==> config.mk <==
export PLATFORM = ihp-sg13g2
export DESIGN_NAME = seq_lock_ctrl_flat
export DESIGN_NICKNAME = d
export VERILOG_FILES = /design/src/rtl/seq_lock_ctrl_if.sv /design/src/rtl/seq_lock_ctrl.sv /design/src/flat_wrapper.sv
export SDC_FILE = /design/constraint.sdc
export NUM_CORES = 1
export LEC_CHECK = 0
export CAP_MARGIN = 20
export CORE_MARGIN = 35
export CORE_UTILIZATION = 45
export CTS_CLUSTER_DIAMETER = 30
export CTS_CLUSTER_SIZE = 6
export DETAILED_ROUTE_END_ITERATION = 10
export DONT_BUFFER_PORTS = 1
export PLACE_DENSITY = 0.58
export SKIP_LAST_GASP = 1
export SLEW_MARGIN = 20
export SYNTH_ARGS = -nofsm -noshare
export SYNTH_HDL_FRONTEND = slang
export SYNTH_SLANG_ARGS = --single-unit
==> constraint.sdc <==
create_clock -name MCLK -period 2.8 [get_ports MCLK]
set_clock_uncertainty 0.2 [all_clocks]
set_input_delay 0.42 -clock MCLK [delete_from_list [all_inputs] [get_ports MCLK]]
set_output_delay 0.42 -clock MCLK [all_outputs]
set_load 0.01 [all_outputs]
==> src/rtl/seq_lock_ctrl_if.sv <==
// Keypad-side and display-side signals of the combination-lock controller.
// master drives keys, tick and code; slave is the controller itself.
interface seq_lock_ctrl_if #(
    parameter int N_KEYS   = 4,
    parameter int CODE_LEN = 4,
    parameter int CNT_W    = 4,
    parameter int MAX_FAIL = 3
);
    localparam int DW = (N_KEYS > 1) ? $clog2(N_KEYS) : 1;
    localparam int FW = $clog2(MAX_FAIL + 1);

    logic                     tick_1hz;
    logic [N_KEYS-1:0]        key_in;
    logic [CODE_LEN*DW-1:0]   code_in;
    logic [CNT_W-1:0]         countdown;
    logic [CODE_LEN-1:0]      progress;
    logic                     unlocked;
    logic                     alarm;
    logic [FW-1:0]            fail_cnt;

    modport master (
        output tick_1hz,
        output key_in,
        output code_in,
        input  countdown,
        input  progress,
        input  unlocked,
        input  alarm,
        input  fail_cnt
    );

    modport slave (
        input  tick_1hz,
        input  key_in,
        input  code_in,
        output countdown,
        output progress,
        output unlocked,
        output alarm,
        output fail_cnt
    );
endinterface

==> src/rtl/seq_lock_ctrl.sv <==
// Combination-lock controller: keyed entry with timeout, runtime code,
// failed-attempt counting and a timed alarm lockout.
module seq_lock_ctrl #(
    parameter int N_KEYS   = 4,
    parameter int CODE_LEN = 4,
    parameter int CNT_W    = 4,
    parameter int TIMEOUT  = 9,
    parameter int LOCKOUT  = 15,
    parameter int MAX_FAIL = 3
) (
    input  logic MCLK,
    input  logic RESET,
    seq_lock_ctrl_if.slave bus
);
    localparam int DW = (N_KEYS > 1) ? $clog2(N_KEYS) : 1;
    localparam int FW = $clog2(MAX_FAIL + 1);
    localparam int IW = $clog2(CODE_LEN + 1);

    localparam logic [CNT_W-1:0] T_LOAD = CNT_W'(TIMEOUT);
    localparam logic [CNT_W-1:0] L_LOAD = CNT_W'(LOCKOUT);
    localparam logic [FW-1:0]    F_MAX  = FW'(MAX_FAIL);
    localparam logic [IW-1:0]    I_LAST = IW'(CODE_LEN - 1);

    localparam logic [2:0] S_IDLE    = 3'd0;
    localparam logic [2:0] S_ENTRY   = 3'd1;
    localparam logic [2:0] S_FAIL    = 3'd2;
    localparam logic [2:0] S_UNLOCK  = 3'd3;
    localparam logic [2:0] S_LOCKOUT = 3'd4;

    logic [2:0]          state, state_n;
    logic [N_KEYS-1:0]   key_prev;
    logic [IW-1:0]       idx, idx_n;
    logic                mismatch, mismatch_n;
    logic [CNT_W-1:0]    countdown_q, countdown_n;
    logic [CODE_LEN-1:0] progress_q, progress_n;
    logic                unlocked_q, unlocked_n;
    logic                alarm_q, alarm_n;
    logic [FW-1:0]       fail_q, fail_n;

    logic [N_KEYS-1:0]   rise;
    logic                press;
    logic [DW-1:0]       key_val;
    logic [DW-1:0]       digit;
    logic                bad_digit;
    logic                mis_acc;
    logic                last;
    logic                taking;
    logic [CNT_W-1:0]    cd_dec;
    logic [FW-1:0]       fail_inc;

    assign rise  = bus.key_in & ~key_prev;
    assign press = |rise;
    assign last  = (idx == I_LAST);

    always_comb begin
        key_val = '0;
        for (int i = 0; i < N_KEYS; i++) begin
            if (rise[i]) key_val = DW'(i);
        end
    end

    // Digit under comparison comes from code_in as seen this cycle.
    always_comb begin
        digit = '0;
        for (int j = 0; j < CODE_LEN; j++) begin
            if (idx == IW'(j)) digit = bus.code_in[j*DW +: DW];
        end
    end

    assign bad_digit = !$onehot(rise) || (key_val != digit);
    assign taking    = (state == S_IDLE) || (state == S_ENTRY);
    assign mis_acc   = ((state == S_ENTRY) && mismatch) || bad_digit;
    assign cd_dec    = (countdown_q == '0) ? '0 : countdown_q - CNT_W'(1);
    assign fail_inc  = (fail_q == F_MAX) ? fail_q : fail_q + FW'(1);

    always_comb begin
        state_n     = state;
        idx_n       = idx;
        mismatch_n  = mismatch;
        countdown_n = countdown_q;
        progress_n  = progress_q;
        unlocked_n  = unlocked_q;
        alarm_n     = alarm_q;
        fail_n      = fail_q;

        unique case (state)
            S_IDLE: begin
                countdown_n = T_LOAD;
                if (press) state_n = S_ENTRY;
            end
            S_ENTRY: begin
                if (bus.tick_1hz) begin
                    countdown_n = cd_dec;
                    if (countdown_q == '0) state_n = S_FAIL;
                end
            end
            S_FAIL: begin
                fail_n     = fail_inc;
                progress_n = '0;
                idx_n      = '0;
                mismatch_n = 1'b0;
                if (fail_inc == F_MAX) begin
                    state_n     = S_LOCKOUT;
                    countdown_n = L_LOAD;
                    alarm_n     = 1'b1;
                end else begin
                    state_n     = S_IDLE;
                    countdown_n = T_LOAD;
                end
            end
            S_UNLOCK: begin
                if (press) begin
                    state_n     = S_IDLE;
                    unlocked_n  = 1'b0;
                    progress_n  = '0;
                    idx_n       = '0;
                    mismatch_n  = 1'b0;
                    countdown_n = T_LOAD;
                end
            end
            S_LOCKOUT: begin
                if (bus.tick_1hz) begin
                    if (countdown_q == '0) begin
                        state_n     = S_IDLE;
                        alarm_n     = 1'b0;
                        fail_n      = '0;
                        countdown_n = T_LOAD;
                    end else begin
                        countdown_n = cd_dec;
                    end
                end
            end
            default: begin
                state_n = S_IDLE;
            end
        endcase

        // A digit press overrides a same-cycle timeout when it completes.
        if (taking && press) begin
            progress_n = CODE_LEN'({progress_q, 1'b1});
            idx_n      = idx + IW'(1);
            mismatch_n = mis_acc;
            if (last) begin
                if (mis_acc) begin
                    state_n = S_FAIL;
                end else begin
                    state_n    = S_UNLOCK;
                    unlocked_n = 1'b1;
                    fail_n     = '0;
                end
            end
        end
    end

    always_ff @(posedge MCLK or posedge RESET) begin
        if (RESET) begin
            state       <= S_IDLE;
            key_prev    <= '0;
            idx         <= '0;
            mismatch    <= 1'b0;
            countdown_q <= T_LOAD;
            progress_q  <= '0;
            unlocked_q  <= 1'b0;
            alarm_q     <= 1'b0;
            fail_q      <= '0;
        end else begin
            state       <= state_n;
            key_prev    <= bus.key_in;
            idx         <= idx_n;
            mismatch    <= mismatch_n;
            countdown_q <= countdown_n;
            progress_q  <= progress_n;
            unlocked_q  <= unlocked_n;
            alarm_q     <= alarm_n;
            fail_q      <= fail_n;
        end
    end

    assign bus.countdown = countdown_q;
    assign bus.progress  = progress_q;
    assign bus.unlocked  = unlocked_q;
    assign bus.alarm     = alarm_q;
    assign bus.fail_cnt  = fail_q;
endmodule

==> src/flat_wrapper.sv <==
// flat-port wrapper written by rule: the top's interface ports become plain ports
module seq_lock_ctrl_flat 
#(
    parameter int N_KEYS   = 4,
    parameter int CODE_LEN = 4,
    parameter int CNT_W    = 4,
    parameter int TIMEOUT  = 9,
    parameter int LOCKOUT  = 15,
    parameter int MAX_FAIL = 3
)
  (MCLK, RESET, bus_tick_1hz, bus_key_in, bus_code_in, bus_countdown, bus_progress, bus_unlocked, bus_alarm, bus_fail_cnt);
  seq_lock_ctrl_if #(.N_KEYS(N_KEYS), .CODE_LEN(CODE_LEN), .CNT_W(CNT_W), .MAX_FAIL(MAX_FAIL)) bus_i ();
  input  logic MCLK;
  input  logic RESET;
  input wire logic [$bits(bus_i.tick_1hz)-1:0] bus_tick_1hz;
  input wire logic [$bits(bus_i.key_in)-1:0] bus_key_in;
  input wire logic [$bits(bus_i.code_in)-1:0] bus_code_in;
  output wire logic [$bits(bus_i.countdown)-1:0] bus_countdown;
  output wire logic [$bits(bus_i.progress)-1:0] bus_progress;
  output wire logic [$bits(bus_i.unlocked)-1:0] bus_unlocked;
  output wire logic [$bits(bus_i.alarm)-1:0] bus_alarm;
  output wire logic [$bits(bus_i.fail_cnt)-1:0] bus_fail_cnt;
  assign bus_i.tick_1hz = bus_tick_1hz;
  assign bus_i.key_in = bus_key_in;
  assign bus_i.code_in = bus_code_in;
  assign bus_countdown = bus_i.countdown;
  assign bus_progress = bus_i.progress;
  assign bus_unlocked = bus_i.unlocked;
  assign bus_alarm = bus_i.alarm;
  assign bus_fail_cnt = bus_i.fail_cnt;
  seq_lock_ctrl #(.N_KEYS(N_KEYS), .CODE_LEN(CODE_LEN), .CNT_W(CNT_W), .TIMEOUT(TIMEOUT), .LOCKOUT(LOCKOUT), .MAX_FAIL(MAX_FAIL)) u_core (.MCLK(MCLK), .RESET(RESET), .bus(bus_i));
endmodule
==> results by group, run 1 <==
Worst setup path
  – Critical path class: reg2reg
  – WP data arrival: 1.51 ns
  – CP Launch Type: register
  – Worst-path fanout max: 7
  – Worst setup EP type: register
  – Worst Path Required: ~2.7 ns

Drt
  – Total number of vias: between 1k and 1.5k
  – Residual DRC: 0
  – Final wirelength: 4.59 mm
  – Vias per Instance: 6.68
  – Drt wl/cell: 29.2 um
  – Post-DRT Antenna Nets: 0
  – Detailed Routing Iterations Pass 1: 5
  – DR iter-0 viols: 50

Die
  – Num tapcells: 0
  – Io pins: 27
  – Die width: 142 um
  – Row cnt: 18
  – CORE AREA: 4900 sq um
  – Die area: 20300 sq um
  – Die Y: 142 um
  – Initial Utilization: 48.0%

Cells and area
  – Final #Nets: roughly 170
  – Design Area, Final: 2420 sq um
  – Layout Cells excl Fill: 157
  – Area Growth Syn to Fin: 2.93%
  – Fraction of layout cells with a size suffix above 1: 5.73%
  – Fin util: approximately half
  – Antenna cells: 0

Synth
  – Synthesized net count: 166
  – FF+latch count, synth: 23
  – Syn avg cell area: 15.6 sq um
  – Distinct cells, synth: 25
  – Synth area leaders: dfrbpq_1, o21ai_1, nor2_1, mux2_1, a221oi_1
  – Sequential area share after synthesis: approximately 48%
  – Post-Syn Area: 2350 sq um
  – Post-Syn Instances: ~150
  – Area leader, netlist: dfrbpq_1
  – Synth Warn #: 1
  – Post-synth top area share: 47.9%

CTS
  – Bufs on Longest Clock Path: 2
  – Clock Sinks: 23
  – CTS root buffer: buf_4
  – Postcts setup bufs: 0
  – Quantity of gates resized following cts: 0
  – Clk slew on worst S/H paths: 0.04 ns
  – CTS Buf Count: 5
  – CTS tree: built
  – # hold bufs at CTS: 0
  – Worst-Skew Late Latency: 0.19 ns
  – H-Tree Depth: 2

Job
  – Maxcap violations: 0

STA
  – F_max: 611 MHz
  – Final Hold Viols: 0
  – Period Utilization, post-route: between 50 and 60%
  – Hold Worst Slack: between 0.05 and 0.06 ns
  – Max-slew headroom: 84.2%
  – RSZ-0062 raised after global routing: no
  – Final min period: 1.64 ns
  – Max-fanout violation count: 0
  – Actual slew at the worst max-slew pin: just under 0.4 ns
  – Final setup violating endpoints: 0
  – Setup TNS: 0 ns
  – Max Slew Vio Count: 0

Power and ir drop
  – VDD IR max: about 4200 uV
  – Leak: 161 nW
  – Pwr/cell area: 469 nW/um^2

Hold path
  – Tightest Hold Check Type: in2reg

Place
  – # port buffers: 0
  – Post-DP Area: between 2000 and 2500 sq um
  – DP HPWL: 3.74 mm
  – # placed instances: around 150
  – GP Congestion: 0.479

Global routing
  – First-pass GRT wire length: 7.08 mm
  – Initial antenna violation count: 0
  – Global Route Usage Sum: 3.23%
  – GR Overflow Total: 0
  – Vias in the first global route: 1105
  – Largest net degree at the start of global routing: 9

Outcome
  – Status: completed
==> power by group <==
group	switching [W]	internal (W)
Clock	0.0000702	0.0000669
Sequential	0.0000883	0.000595
Combinational	0.000177	0.000140
Total	0.000335	0.000802
==> cell type report <==
class                           count  area [sq um]
Clock inverter                      1          5.44
Clock buffer                        5          72.6
Timing Repair Buffer                6          43.5
Fill cell                         303          2480
Inverter                           13          70.8
Multi-Input combinational cell    109          1100
Sequential cell                    23          1130
==> final timing paths <==
| path | start | to | slack [ns] | depth (start not counted) |
|---|---|---|---|---|
| worst min-delay path | bus_key_in[2] | u_core.key_prev[2]$_DFF_PP0_ | 0.05 | 0 |
| min in group asynchronous | RESET | u_core.state[2]$_DFF_PP0_ | 0.22 | 1 |
| worst max-delay path | u_core.key_prev[0]$_DFF_PP0_ | u_core.bus.countdown[2]$_DFFE_PP0P_ | 1.16 | 5 |
| max in group asynchronous | RESET | u_core.bus.unlocked$_DFF_PP0_ | 1.71 | 3 |
| worst max register to register | u_core.key_prev[0]$_DFF_PP0_ | u_core.bus.countdown[2]$_DFFE_PP0P_ | 1.16 | 5 |
| worst min register to register | u_core.mismatch$_DFFE_PP0P_ | u_core.mismatch$_DFFE_PP0P_ | 0.09 | 2 |
==> cell usage after synthesis <==
cell	number
dfrbpq_1	23
a221oi_1	6
nand4_1	3
nand2b_2	4
and3_1	2
nor2b_1	8
a21o_1	3
or2_1	2
buf_4	1
a22oi_1	6
nand3b_1	3
nand3_1	2
buf_2	1
nor3_1	6
nand2b_1	4
nor2_1	14
buf_1	4
o21ai_1	17
and2_1	4
nand2_1	12
a21oi_1	5
inv_1	13
and4_1	1
xnor2_1	2
mux2_1	5
==> metal layers <==
| layer | vias up | GRT usage (%) | wire length, um |
|---|---|---|---|
| Metal5 | - | 0 | 0 |
| Metal4 | 0 | 0 | 66 |
| Metal3 | 19 | 5.81 | 2200 |
| Metal2 | 476 | 7.24 | 2320 |
| Metal1 | 554 | - | - |
==> sequential cells by signal, summed over array words and instances (netlist names) <==
name / cells
u_core.bus.alarm: 1
u_core.bus.countdown: 4
u_core.bus.fail_cnt: 2
u_core.bus.progress: 4
u_core.bus.unlocked: 1
u_core.idx: 3
u_core.key_prev: 4
u_core.mismatch: 1
u_core.state: 3
==> cells by family (layout without fill, tap and decap cells) <==
logic type	Yosys count	after routing	synth area share, %
compound gates	37	37	16.6
flops	23	23	47.9
buf+inv	19	25	5.24
xor+xnor	2	2	1.23
simple gates	65	65	25.2
mux	5	5	3.86
==> through the flow <==
stage | setup slack [ns] | power [W]
after floorplan | 1.33 | 0.000927
after global placement | 1.07 | 0.00101
after detailed placement | 1.02 | 0.00101
after CTS | 1.17 | 0.00115
after global routing | 1.03 | 0.00122
final | 1.16 | 0.00114
==> cell usage in the layout (no fill, tap or decap), types with 4 or more instances in the layout <==
cell | netlist | routed
a22oi_1 | 6 | 6
nor2b_1 | 8 | 8
mux2_1 | 5 | 5
dfrbpq_1 | 23 | 23
a221oi_1 | 6 | 6
inv_1 | 13 | 14
nand2b_2 | 4 | 4
nor3_1 | 6 | 6
nor2_1 | 14 | 14
a21oi_1 | 5 | 5
buf_1 | 4 | 6
and2_1 | 4 | 4
buf_4 | 1 | 5
nand2b_1 | 4 | 4
o21ai_1 | 17 | 17
nand2_1 | 12 | 12
==> critical path, stage by stage, from the launching register on <==
cell and delay [ns]:
dfrbpq_1 0.19, nand2b_2 0.11, nand4_1 0.34, a221oi_1 0.45
nand3b_1 0.16, nand3b_1 0.07
(Power assumes the default switching activity.)
==> run 2: changes to the inputs <==
==> constraint.sdc (replaced) <==
create_clock -name MCLK -period 1.6 [get_ports MCLK]
set_clock_uncertainty 0.2 [all_clocks]
set_input_delay 0.24 -clock MCLK [delete_from_list [all_inputs] [get_ports MCLK]]
set_output_delay 0.24 -clock MCLK [all_outputs]
set_load 0.01 [all_outputs]
==> run 2 against run 1 <==
  * Power rose by 76%
  * Utilization rose by 1.9 points
  * Design area grew 3.9%
  * Clock-buffer cell count unchanged
  * Combinational power is 78% higher
  * Non-clock buffer count rose by 8
  * Setup slack worse by 0.97 ns
  * Die area unchanged
  * Routed wire length rose by 3.0%
  * First-iteration DRC count shrank 32%
  * Global-route usage about the same
  * Clock power up 76%
  * Critical path type unchanged
==> results by group, run 2 (same netlist as run 1, synthesis figures left out) <==
Cells and area
  – Most frequent cells in the layout: dfrbpq_1, o21ai_1, inv_1, nor2_1, nand2_1 (unchanged)
  – Area Growth Syn to Fin: 6.94% (was 2.93%)
  – Layout Cells excl Fill: 165 (was 157)
  – Final #Nets: 181 (was 173)
  – Register area: 1130 sq um (unchanged)
  – Footprint of the multi-input gates: 1100 sq um (unchanged)
  – Fill count: 289 (was 303)
  – Commonest non-fill, non-tap cell in the layout: dfrbpq_1 (unchanged)
  – Fraction of layout cells with a size suffix above 1: 5.45% (was 5.73%)
  – Antenna cells: 0 (unchanged)

Place
  – # port buffers: 0 (unchanged)
  – # placed instances: 155 (was 151)
  – GP Congestion: 0.480 (was 0.479)
  – DP HPWL: 3.88 mm (was 3.74 mm)

Global routing
  – First-pass GRT wire length: 7.26 mm (was 7.08 mm)
  – GR Overflow Total: 0 (unchanged)
  – Global Route Usage Sum: 3.26% (was 3.23%)
  – Vias in the first global route: 1109 (was 1105)
  – Initial antenna violation count: 0 (unchanged)
  – Largest net degree at the start of global routing: 9 (unchanged)

Drt
  – DR iter-0 viols: 34 (was 50)
  – Metal4 wire length: 55 um (was 66 um)
  – Final wirelength: 4.73 mm (was 4.59 mm)
  – Metal2 Wirelength: 2.39 mm (was 2.32 mm)
  – Total number of vias: 1071 (was 1049)
  – Residual DRC: 0 (unchanged)
  – Detailed Routing Iterations Pass 1: 4 (was 5)
  – Metal3 WL post-DR: 2.29 mm (was 2.20 mm)
  – Vias per Instance: 6.49 (was 6.68)
  – Drt wl/cell: 28.7 um (was 29.2 um)
  – Post-DRT Antenna Nets: 0 (unchanged)

CTS
  – Clk slew on worst S/H paths: 0.04 ns (about the same)
  – CTS Buf Count: 5 (unchanged)
  – Quantity of gates resized following cts: 0 (unchanged)
  – CTS tree: built (unchanged)
  – Worst-Skew Late Latency: 0.19 ns (about the same)
  – # hold bufs at CTS: 4 (was 0)
  – Bufs on Longest Clock Path: 2 (unchanged)
  – Postcts setup bufs: 0 (unchanged)
  – H-Tree Depth: 2 (unchanged)
  – CTS root buffer: buf_4 (unchanged)
  – Clock Sinks: 23 (unchanged)

STA
  – Max-fanout violation count: 0 (unchanged)
  – Final Hold Viols: 0 (unchanged)
  – Period Utilization, post-route: 88.1% (was 58.5%)
  – Final setup violating endpoints: 0 (unchanged)
  – Max Slew Vio Count: 0 (unchanged)
  – Final min period: 1.41 ns (was 1.64 ns)
  – Setup TNS: 0 ns (unchanged)
  – Actual slew at the worst max-slew pin: 0.242 ns (was 0.395 ns)
  – F_max: 709 MHz (was 611 MHz)
  – RSZ-0062 raised after global routing: no (unchanged)
  – Max-slew headroom: 90.3% (was 84.2%)

Outcome
  – Status: completed (unchanged)

Die
  – Row cnt: 18 (unchanged)
  – Die width: 142 um (unchanged)
  – Io pins: 27 (unchanged)
  – Initial Utilization: 48.0% (unchanged)
  – CORE AREA: 4900 sq um (unchanged)
  – Die area: 20300 sq um (unchanged)
  – Num tapcells: 0 (unchanged)
  – Die Y: 142 um (unchanged)

Power and ir drop
  – Leak: 159 nW (was 161 nW)
  – VDD IR max: 8270 uV (was 4160 uV)
  – Total power draw: 0.00200 W (was 0.00114 W)
  – Pwr/cell area: 796 nW/um^2 (was 469 nW/um^2)

Worst setup path
  – R2R Path End: u_core.bus.fail_cnt[1]$_DFF_PP0_ (was u_core.bus.countdown[2]$_DFFE_PP0P_)
  – Worst setup EP type: register (unchanged)
  – Critical path class: reg2reg (unchanged)
  – WP data arrival: 1.26 ns (was 1.51 ns)
  – R2r worst-path depth: 5 (unchanged)
  – Critical path endpoint: u_core.bus.fail_cnt[1]$_DFF_PP0_ (was u_core.bus.countdown[2]$_DFFE_PP0P_)
  – Worst Path Required: 1.45 ns (was 2.67 ns)
  – Cell family with most CP delay: multiplexers (was simple AND/OR/NAND/NOR gates)
  – Worst Setup SP: u_core.idx[1]$_DFFE_PP0P_ (was u_core.key_prev[0]$_DFF_PP0_)
  – Reg-to-Reg Start: u_core.idx[1]$_DFFE_PP0P_ (was u_core.key_prev[0]$_DFF_PP0_)
  – CP peak stage delay: 0.29 ns (was 0.45 ns)
  – Crit. path cell count: 5 (unchanged)
  – Critical path cell sequence: mux2_1, a22oi_1, mux2_1, and3_1, a221oi_1 (was nand2b_2, nand4_1, a221oi_1, nand3b_1, nand3b_1)
  – Slowest cell on the critical path: dfrbpq_1 (was a221oi_1)
  – R2r setup slk: 0.19 ns (was 1.16 ns)
  – Most frequent CP cell: mux2_1 (was nand3b_1)
  – CP Launch Type: register (unchanged)
  – Critical path buffers and inverters: 0 (unchanged)
  – Worst-path fanout max: 8 (was 7)

Job
  – Maxcap violations: 0 (unchanged)

Hold path
  – Tightest Hold Check Type: in2reg (unchanged)
==> run 2: worst min path at each step <==
stage                                        end  slack (ns)                         from  cells after the start
CTS                    u_core.state[2]$_DFF_PP0_        0.04                 bus_tick_1hz                      3
finish                 u_core.state[2]$_DFF_PP0_        0.05                 bus_tick_1hz                      3
global placement     u_core.mismatch$_DFFE_PP0P_        0.07  u_core.mismatch$_DFFE_PP0P_                      2
detailed placement  u_core.key_prev[2]$_DFF_PP0_        0.07                bus_key_in[2]                      0
floorplan            u_core.mismatch$_DFFE_PP0P_        0.06  u_core.mismatch$_DFFE_PP0P_                      2
global route           u_core.state[2]$_DFF_PP0_        0.06                 bus_tick_1hz                      3
==> run 2: worst min-delay path, stage by stage <==
cell,delay [ns]
a21oi_1,0.04
a22oi_1,0.08
nor2_1,0.04
==> run 2: final cells by class <==
cell class / instances / area share, %
multi-input cells: 109 / 43.8
flip-flops and latches: 23 / 44.8
clock buffers: 5 / 2.88
inverters: 13 / 2.81
repair buffers: 14 / 5.48
clock inverters: 1 / 0.216
==> run 2: metal layers <==
layer | track usage (%) | up-vias | part of all wire, %
Metal2 | 7.58 | 479 | 50
Metal4 | 0 | 0 | 1.2
Metal3 | 5.66 | 21 | 48
Metal1 | - | 571 | -
Metal5 | 0 | - | 0
==> run 2: report_power, final <==
part	total, W	internal, W	switching, W
Combinational	0.000564	0.000255	0.000308
Clock	0.000241	0.000117	0.000124
Sequential	0.00120	0.00104	0.000158
==> run 2: through the flow <==
| step | util (%) | setup WS, ns | instance area, sq um | hold slack [ns] |
|---|---|---|---|---|
| CTS | 51.4 | 0.184 | 2520 | 0.0447 |
| floorplan | - | 0.310 | 2350 | 0.0630 |
| global route | 51.4 | 0.104 | 2520 | 0.0564 |
| finish | 51.4 | 0.190 | 2520 | 0.0455 |
| detailed placement | 48.4 | 0.174 | 2370 | 0.0736 |
| global placement | 48.4 | 0.226 | 2370 | 0.0736 |
==> run 3: changes to the inputs <==
==> constraint.sdc (replaced) <==
create_clock -name MCLK -period 1.6 [get_ports MCLK]
set_clock_uncertainty 0.2 [all_clocks]
set_input_delay 0.32 -clock MCLK [delete_from_list [all_inputs] [get_ports MCLK]]
set_output_delay 0.32 -clock MCLK [all_outputs]
set_load 0.01 [all_outputs]
==> run 3 against run 2 <==
  * Non-clock buffer count shrank 1
  * Combinational power grew 3%
  * Clock-buffer cell count is the same
  * Utilization shrank 0.11 points
  * Clock power is essentially flat
  * Register-to-register slack is essentially flat
  * Maximum frequency shrank 0.29%
  * Routed wire length grew 1.9%
  * Sequential power is essentially flat
  * Design area shrank 0.22%
  * Final cell count shrank 0.61%
  * Via count grew 2.6%
==> results by group, run 3 (same netlist as run 1, synthesis figures left out) <==
Outcome
  – Status: completed (unchanged)

Drt
  – Detailed Routing Iterations Pass 1: 5 (was 4)
  – Highest Signal Layer: Metal5 (was Metal4)
  – Drt wl/cell: 29.4 um (was 28.7 um)
  – Metal4 wire length: 73 um (was 55 um)
  – Metal2 Wirelength: 2.49 mm (was 2.39 mm)
  – Post-DRT Antenna Nets: 0 (unchanged)
  – Vias per Instance: 6.70 (was 6.49)
  – Total number of vias: 1099 (was 1071)
  – Metal3 WL post-DR: 2.24 mm (was 2.29 mm)
  – Residual DRC: 0 (unchanged)
  – DR iter-0 viols: 45 (was 34)
  – Final wirelength: 4.82 mm (was 4.73 mm)

Global routing
  – Initial antenna violation count: 0 (unchanged)
  – First-pass GRT wire length: 7.55 mm (was 7.26 mm)
  – Vias in the first global route: 1169 (was 1109)
  – Largest net degree at the start of global routing: 9 (unchanged)
  – Global Route Usage Sum: 3.40% (was 3.26%)
  – GR Overflow Total: 0 (unchanged)

Die
  – Num tapcells: 0 (unchanged)
  – Initial Utilization: 48.0% (unchanged)
  – CORE AREA: 4900 sq um (unchanged)
  – Die Y: 142 um (unchanged)
  – Die area: 20300 sq um (unchanged)
  – Row cnt: 18 (unchanged)
  – Io pins: 27 (unchanged)
  – Die width: 142 um (unchanged)

Worst setup path
  – Critical path class: reg2reg (unchanged)
  – WP data arrival: 1.26 ns (about the same)
  – Worst setup EP type: register (unchanged)
  – R2r setup slk: 0.19 ns (about the same)
  – CP Launch Type: register (unchanged)
  – Worst Path Required: 1.45 ns (about the same)
  – Worst-path fanout max: 8 (unchanged)

CTS
  – H-Tree Depth: 2 (unchanged)
  – CTS root buffer: buf_4 (unchanged)
  – Clk slew on worst S/H paths: 0.04 ns (about the same)
  – Clock Sinks: 23 (unchanged)
  – Worst-Skew Late Latency: 0.20 ns (was 0.19 ns)
  – CTS Buf Count: 5 (unchanged)
  – CTS tree: built (unchanged)
  – Bufs on Longest Clock Path: 2 (unchanged)
  – Postcts setup bufs: 0 (unchanged)

Cells and area
  – Commonest non-fill, non-tap cell in the layout: dfrbpq_1 (unchanged)
  – Fill count: 286 (was 289)
  – Antenna cells: 0 (unchanged)
  – Fraction of layout cells with a size suffix above 1: 6.10% (was 5.45%)
  – Most frequent cells in the layout: dfrbpq_1, o21ai_1, inv_1, nor2_1, nand2_1 (unchanged)
  – Area Growth Syn to Fin: 6.71% (was 6.94%)
  – Final #Nets: 180 (was 181)

Power and ir drop
  – VDD IR max: 8370 uV (was 8270 uV)
  – Leak: 160 nW (was 159 nW)
  – Pwr/cell area: 801 nW/um^2 (was 796 nW/um^2)

Place
  – # port buffers: 0 (unchanged)
  – DP HPWL: 3.75 mm (was 3.88 mm)
  – Place WS: 0.198 ns (was 0.174 ns)
  – GP Congestion: 0.477 (was 0.480)

STA
  – Max Slew Vio Count: 0 (unchanged)
  – Final Hold Viols: 0 (unchanged)
  – RSZ-0062 raised after global routing: no (unchanged)
  – F_max: 707 MHz (was 709 MHz)
  – Final min period: 1.41 ns (about the same)
  – Period Utilization, post-route: 88.4% (was 88.1%)
  – Max-slew headroom: 89.1% (was 90.3%)
  – Actual slew at the worst max-slew pin: 0.273 ns (was 0.242 ns)
  – Final setup violating endpoints: 0 (unchanged)
  – PnR worst setup slack: 0.186 ns (was 0.190 ns)
  – Max-fanout violation count: 0 (unchanged)
  – Setup TNS: 0 ns (unchanged)

Job
  – Maxcap violations: 0 (unchanged)

Hold path
  – Tightest Hold Check Type: reg2reg (was in2reg)
==> run 3: cell count changes in the layout (fill, tap and decap cells not counted) <==
cell   previous run  this run
buf_2             0         1
buf_1            10         8
==> run 3: layout make-up <==
class | count | area, sq um | share of cell area [%]
inverter | 13 | 70.8 | 2.82
clock buffer | 5 | 72.6 | 2.89
timing repair buffer | 13 | 132 | 5.27
sequential | 23 | 1130 | 44.9
multi-input combinational | 109 | 1100 | 43.9
clock inverter | 1 | 5.44 | 0.217
==> run 3: metal layers <==
layer / global-route usage, % / vias to the layer above
Metal5: 0 / -
Metal4: 0 / 2
Metal3: 5.98 / 24
Metal2: 7.80 / 505
Metal1: - / 568
==> run 3: what timing repair did <==
item | CTS | global route
endpoints found under the hold margin | 4 | 0
resized for setup | 0 | 0
hold buffers | 4 | 0
setup endpoints to repair | 0 | 0
==> run 3: critical path: stages (launching register included) <==
cell      delay [ns]
dfrbpq_1        0.29
mux2_1          0.20
a22oi_1         0.10
mux2_1          0.19
and3_1          0.11
a221oi_1        0.17
==> run 3: where the power goes <==
part           switching [W]  total [W]  internal (W)
combinational       0.000322   0.000581      0.000258
clock               0.000126   0.000243      0.000117
sequential          0.000147    0.00119       0.00104
total               0.000595    0.00201       0.00142
==> run 3: through the flow <==
stage               area (sq um)  util (%)  hold WS [ns]  instances  total power [W]
finish                      2510      51.3         0.102        164          0.00201
CTS                         2510      51.3         0.104        164          0.00203
detailed placement          2370      48.3        0.0911        154          0.00178
global placement            2370      48.3        0.0868        154          0.00177
floorplan                   2350         -        0.0630        151          0.00162
global route                2510      51.3         0.125        164          0.00215
==> run 3: final timing paths <==
path	start	end	cells past startpoint
worst max-delay path	u_core.idx[1]$_DFFE_PP0P_	u_core.bus.fail_cnt[1]$_DFF_PP0_	5
worst min-delay path	u_core.mismatch$_DFFE_PP0P_	u_core.mismatch$_DFFE_PP0P_	2
worst max register to register	u_core.idx[1]$_DFFE_PP0P_	u_core.bus.fail_cnt[1]$_DFF_PP0_	5
worst min register to register	u_core.mismatch$_DFFE_PP0P_	u_core.mismatch$_DFFE_PP0P_	2
max in group asynchronous	RESET	u_core.bus.countdown[2]$_DFFE_PP0P_	2
min in group asynchronous	RESET	u_core.bus.countdown[3]$_DFFE_PP1P_	1
